<file path="config.mk">
export PLATFORM = asap7
export DESIGN_NAME = alu_share_arbiter
export DESIGN_NICKNAME = d
export VERILOG_FILES = /design/src/rtl/alu_share_arbiter.sv
export SDC_FILE = /design/constraint.sdc
export NUM_CORES = 1
export LEC_CHECK = 0
export ABC_CLOCK_PERIOD_IN_PS = 370
export BUFFER_PORTS_ARGS = -buffer_cell BUFx2_ASAP7_75t_R
export CAP_MARGIN = 25
export CORE_MARGIN = 2
export CORE_UTILIZATION = 52
export CORNER = BC
export CTS_CLUSTER_DIAMETER = 10
export CTS_CLUSTER_SIZE = 12
export DETAILED_ROUTE_END_ITERATION = 7
export HOLD_SLACK_MARGIN = 6.0
export PLACE_DENSITY = 0.91
export SYNTH_ARGS = -nofsm -noshare
export SYNTH_HDL_FRONTEND = slang
export SYNTH_SLANG_ARGS = --single-unit
</file>
<file path="constraint.sdc">
# times in ps, capacitances in fF
create_clock -name clk -period 370 [get_ports clk]
set_input_delay 18.5 -clock clk [delete_from_list [all_inputs] [get_ports clk]]
set_output_delay 18.5 -clock clk [all_outputs]
set_load 1 [all_outputs]
</file>
<file path="src/rtl/alu_share_arbiter.sv">
// Round-robin front end that shares one ALU between two requesters.
// Ports: req_* (valid/ready + op/A/B), rsp_* (valid/ready + result/zero), busy, alu_* (to/from ALU).
module alu_share_arbiter #(
  parameter int WORD_SIZE = 16
) (
  input  logic                 clk,
  input  logic                 rst_n,
  input  logic [1:0]           req_valid,
  output logic [1:0]           req_ready,
  input  logic [1:0]           req_op0,
  input  logic [1:0]           req_op1,
  input  logic [WORD_SIZE-1:0] req_a0,
  input  logic [WORD_SIZE-1:0] req_a1,
  input  logic [WORD_SIZE-1:0] req_b0,
  input  logic [WORD_SIZE-1:0] req_b1,
  output logic [1:0]           rsp_valid,
  input  logic [1:0]           rsp_ready,
  output logic [WORD_SIZE-1:0] rsp_result,
  output logic                 rsp_zero,
  output logic                 busy,
  output logic [1:0]           alu_operation,
  output logic [WORD_SIZE-1:0] alu_operand_a,
  output logic [WORD_SIZE-1:0] alu_operand_b,
  input  logic [WORD_SIZE-1:0] alu_result,
  input  logic                 alu_zero
);

  typedef enum logic [1:0] {
    S_IDLE = 2'd0,
    S_EXEC = 2'd1,
    S_RESP = 2'd2
  } state_t;

  state_t               r_state;
  state_t               w_next;
  logic                 r_last;
  logic                 r_id;
  logic [1:0]           r_op;
  logic [WORD_SIZE-1:0] r_a;
  logic [WORD_SIZE-1:0] r_b;
  logic [WORD_SIZE-1:0] r_result;
  logic                 r_zero;
  logic                 w_gnt;
  logic                 w_accept;

  // Tie goes to whoever did not win last; otherwise the lone requester.
  always_comb begin
    w_gnt = req_valid[1];
    if (&req_valid)
      w_gnt = ~r_last;
  end

  always_comb begin
    w_next    = r_state;
    w_accept  = 1'b0;
    req_ready = 2'b00;
    unique case (r_state)
      S_IDLE: begin
        // Gate on rst_n so no grant is advertised while held in reset.
        if ((|req_valid) && rst_n) begin
          w_accept  = 1'b1;
          req_ready = w_gnt ? 2'b10 : 2'b01;
          w_next    = S_EXEC;
        end
      end
      S_EXEC: w_next = S_RESP;
      S_RESP: begin
        if (rsp_ready[r_id])
          w_next = S_IDLE;
      end
      default: w_next = S_IDLE;
    endcase
  end

  always_ff @(posedge clk or negedge rst_n) begin
    if (!rst_n)
      r_state <= S_IDLE;
    else
      r_state <= w_next;
  end

  always_ff @(posedge clk or negedge rst_n) begin
    if (!rst_n) begin
      r_last   <= 1'b1;
      r_id     <= 1'b0;
      r_op     <= '0;
      r_a      <= '0;
      r_b      <= '0;
      r_result <= '0;
      r_zero   <= 1'b0;
    end else begin
      if (w_accept) begin
        r_id   <= w_gnt;
        r_last <= w_gnt;
        r_op   <= w_gnt ? req_op1 : req_op0;
        r_a    <= w_gnt ? req_a1  : req_a0;
        r_b    <= w_gnt ? req_b1  : req_b0;
      end
      if (r_state == S_EXEC) begin
        r_result <= alu_result;
        r_zero   <= alu_zero;
      end
    end
  end

  assign rsp_valid     = (r_state == S_RESP) ?
                         (r_id ? 2'b10 : 2'b01) : 2'b00;
  assign rsp_result    = r_result;
  assign rsp_zero      = r_zero;
  assign busy          = (r_state != S_IDLE);
  assign alu_operation = r_op;
  assign alu_operand_a = r_a;
  assign alu_operand_b = r_b;

endmodule

</file>
==> results.json <==
{
  "ys_async_sr_fraction": 1.00,
  "post-cts-setup-buffers": 0,
  "required_ps": 352,
  "wl_per_cell_um": 2.14,
  "first_iter_violations": 123,
  "synth_area_um2": 41.1,
  "portBuffers": 146,
  "clock_sinks": 55,
  "path_max_fanout": 37,
  "clockBufferDepth": 2,
  "ir_drop_uv": 4870,
  "rows": 32,
  "timing.critical_path.from": "r_state[0]$_DFFE_PN0P_",
  "ant_nets": 0,
  "io_pins": 147,
  "cts.hold.buffers_added": 71,
  "die_w_um": 12.9,
  "timing.final.crit_share": 0.644,
  "pwr-share-clk": 0.085,
  "p_int_mw": 0.705,
  "grt_first_pass_wirelength_mm": 1.99,
  "hold_ws_ps": 8.38,
  "synthCells": 284,
  "drv_slew": 0,
  "fill_cells": 320,
  "r2r-end": "rsp_result[4]$_DFFE_PN0P_",
  "cts_resized": 0,
  "via_per_inst": 6.41,
  "crit_type": "register to primary output",
  "cts.htree.levels": 2,
  "p_total_mw": 1.09,
  "fmax_ghz": 4.19,
  "fin_tns_setup_ps": 0,
  "grt_pass1_vias": 3727,
  "gp_congestion": 0.539,
  "mostFrequentLayoutCells": "BUFx2 (225), INVx1 (55), DFFASRHQNx1 (55), TIEHIx1 (55), AND2x2 (36)",
  "slew_headroom": 0.504,
  "hold_depth": 4,
  "drive_above_1_share": 0.555,
  "ys_types": 19,
  "power_density_nw_per_um2": 18100,
  "grt_usage": 0.0938,
  "outcome": "completed",
  "clk_latency_ps": 42,
  "design.die.area_um2": 166,
  "n_antenna_cell": 0,
  "layout_commonest_cell": "BUFx2",
  "drc": 0,
  "synth_area_leaders": "DFFASRHQNx1 (51%), AO221x1 (12%), OA21x2 (8.4%), AND2x2 (7.7%), INVx1 (5.9%)",
  "start_util": 0.540,
  "yosysSeqAreaShare": 0.508,
  "avgSynthCellArea_um2": 0.145,
  "hold_viol": 0,
  "yosysWarnings": 1,
  "wirelength_mm": 1.31,
  "synth_top_area_share": 0.508,
  "hold_path.class": "input pin to register",
  "cts_made_buffers": 5,
  "core_region_area_um2": 76.0,
  "final_cells": 612,
  "r2r_cells": 5,
  "cts_tree": "built",
  "combinationalPowerShare": 0.508,
  "placed_area_um2": 54.3,
  "p_seq_frac": 0.407,
  "finalSetupViolCount": 0,
  "path_clk_slew_ps": 36,
  "grt_max_degree": 56,
  "grt_setup_unrepaired": "false",
  "cts_root_buf": "BUFx2",
  "dp_cells": 530,
  "ys_ff_latch": 55,
  "rr_startpoint": "r_state[1]$_DFFE_PN0P_",
  "r2r_slack_ps": 161,
  "ys.flop_type": "DFFASRHQNx1",
  "crit_arrival_ps": 220,
  "syn_to_final_growth_pct": 47.2,
  "end_kind": "primary output",
  "clock_skew_ps": 3.70,
  "synth.largest_area_cell": "DFFASRHQNx1",
  "first_pass_iters": 5,
  "grt-ovfl-total": 0,
  "min_from": "alu_result[11]",
  "postLayoutCellArea_um2": 60.4,
  "p_sw_mw": 0.388,
  "cp-start-kind": "register",
  "dieHeight_um": 12.9,
  "p_sw_frac": 0.355,
  "hold_end": "rsp_result[11]$_DFFE_PN0P_",
  "vias": 3923,
  "power.leakage_nw": 28.1,
  "final_nets": 639,
  "fin_crit_ps": 238,
  "hpwl_um": 871,
  "worst_pin_slew_ps": 159,
  "maxCapViolCount": 0
}
-- Yosys cell counts, types with 3 or more instances --
| master | instances |
|---|---|
| AO221x1 | 34 |
| AO21x1 | 20 |
| AND3x1 | 3 |
| INVx1 | 55 |
| BUFx2 | 11 |
| DFFASRHQNx1 | 55 |
| NOR2x1 | 18 |
| AND2x2 | 36 |
| OA21x2 | 34 |
| BUFx6f | 3 |
| BUFx3 | 5 |
-- state kept, by name, summed over array words and instances (netlist names) --
| name | flops |
|---|---|
| rsp_result | 16 |
| r_last | 1 |
| alu_operation | 2 |
| r_state | 2 |
| alu_operand_b | 16 |
| alu_operand_a | 16 |
| rsp_zero | 1 |
| r_id | 1 |
-- through the flow --
step,setup WS (ps),util
4_1_cts,135,0.789
3_5_place_dp,167,0.714
3_3_place_gp,173,0.714
2_1_floorplan,202,-
6_report,132,0.795
5_1_grt,125,0.795
-- worst max-delay path, cell delays in order (launching register included) --
cell	delay [ps]
DFFASRHQNx1	64
AND3x1	27
OAI21x1	14
BUFx3	38
NOR2x2	15
BUFx2	17
-- power by group through the flow --
stage                     sequential [mW]  combinational (mW)  clock, mW
after floorplan                     0.442               0.355          0
after global placement              0.447               0.513          0
after detailed placement            0.449               0.523          0
after CTS                           0.441               0.544     0.0925
after global routing                0.449               0.583     0.0984
final                               0.444               0.555     0.0928
-- routing by layer --
| layer | global-route usage | routed length, um | vias to the layer above |
|---|---|---|---|
| M5 | 0.0458 | 113 | 2 |
| M7 | 0 | 0 | - |
| M1 | - | - | 1408 |
| M2 | 0.168 | 346 | 2016 |
| M6 | 0 | 0 | 0 |
| M4 | 0.0399 | 197 | 95 |
| M3 | 0.203 | 653 | 402 |
-- cell families (layout without fill, tap and decap cells) --
kind of cell           Yosys count  in the layout  synth area share
other                            1             55           0.00106
and+or+nand+nor                 61             61             0.131
buffers and inverters           76            286             0.104
AOI/OAI and AO/OA               91             91             0.256
DFF                             55             55             0.508
-- worst max-delay path by stage --
stage	to	slack [ps]	cells past startpoint
detailed placement	rsp_result[1]$_DFFE_PN0P_	167	4
finish	req_ready[1]	132	5
global route	req_ready[1]	125	5
global placement	rsp_result[15]$_DFFE_PN0P_	173	4
floorplan	req_ready[0]	202	6
CTS	req_ready[1]	135	5
-- cell type report --
| type | instances | area (um^2) | share of cell area |
|---|---|---|---|
| Timing Repair Buffer | 223 | 16.4 | 0.272 |
| Sequential cell | 55 | 20.8 | 0.345 |
| Multi-Input combinational cell | 152 | 15.9 | 0.263 |
| Inverter | 56 | 2.48 | 0.0410 |
| Tie cell | 55 | 2.41 | 0.0398 |
| Clock inverter | 2 | 0.160 | 0.00265 |
| Tap cell | 64 | 1.87 | 0.0309 |
| Clock buffer | 5 | 0.365 | 0.00603 |
(Power assumes the default switching activity.)
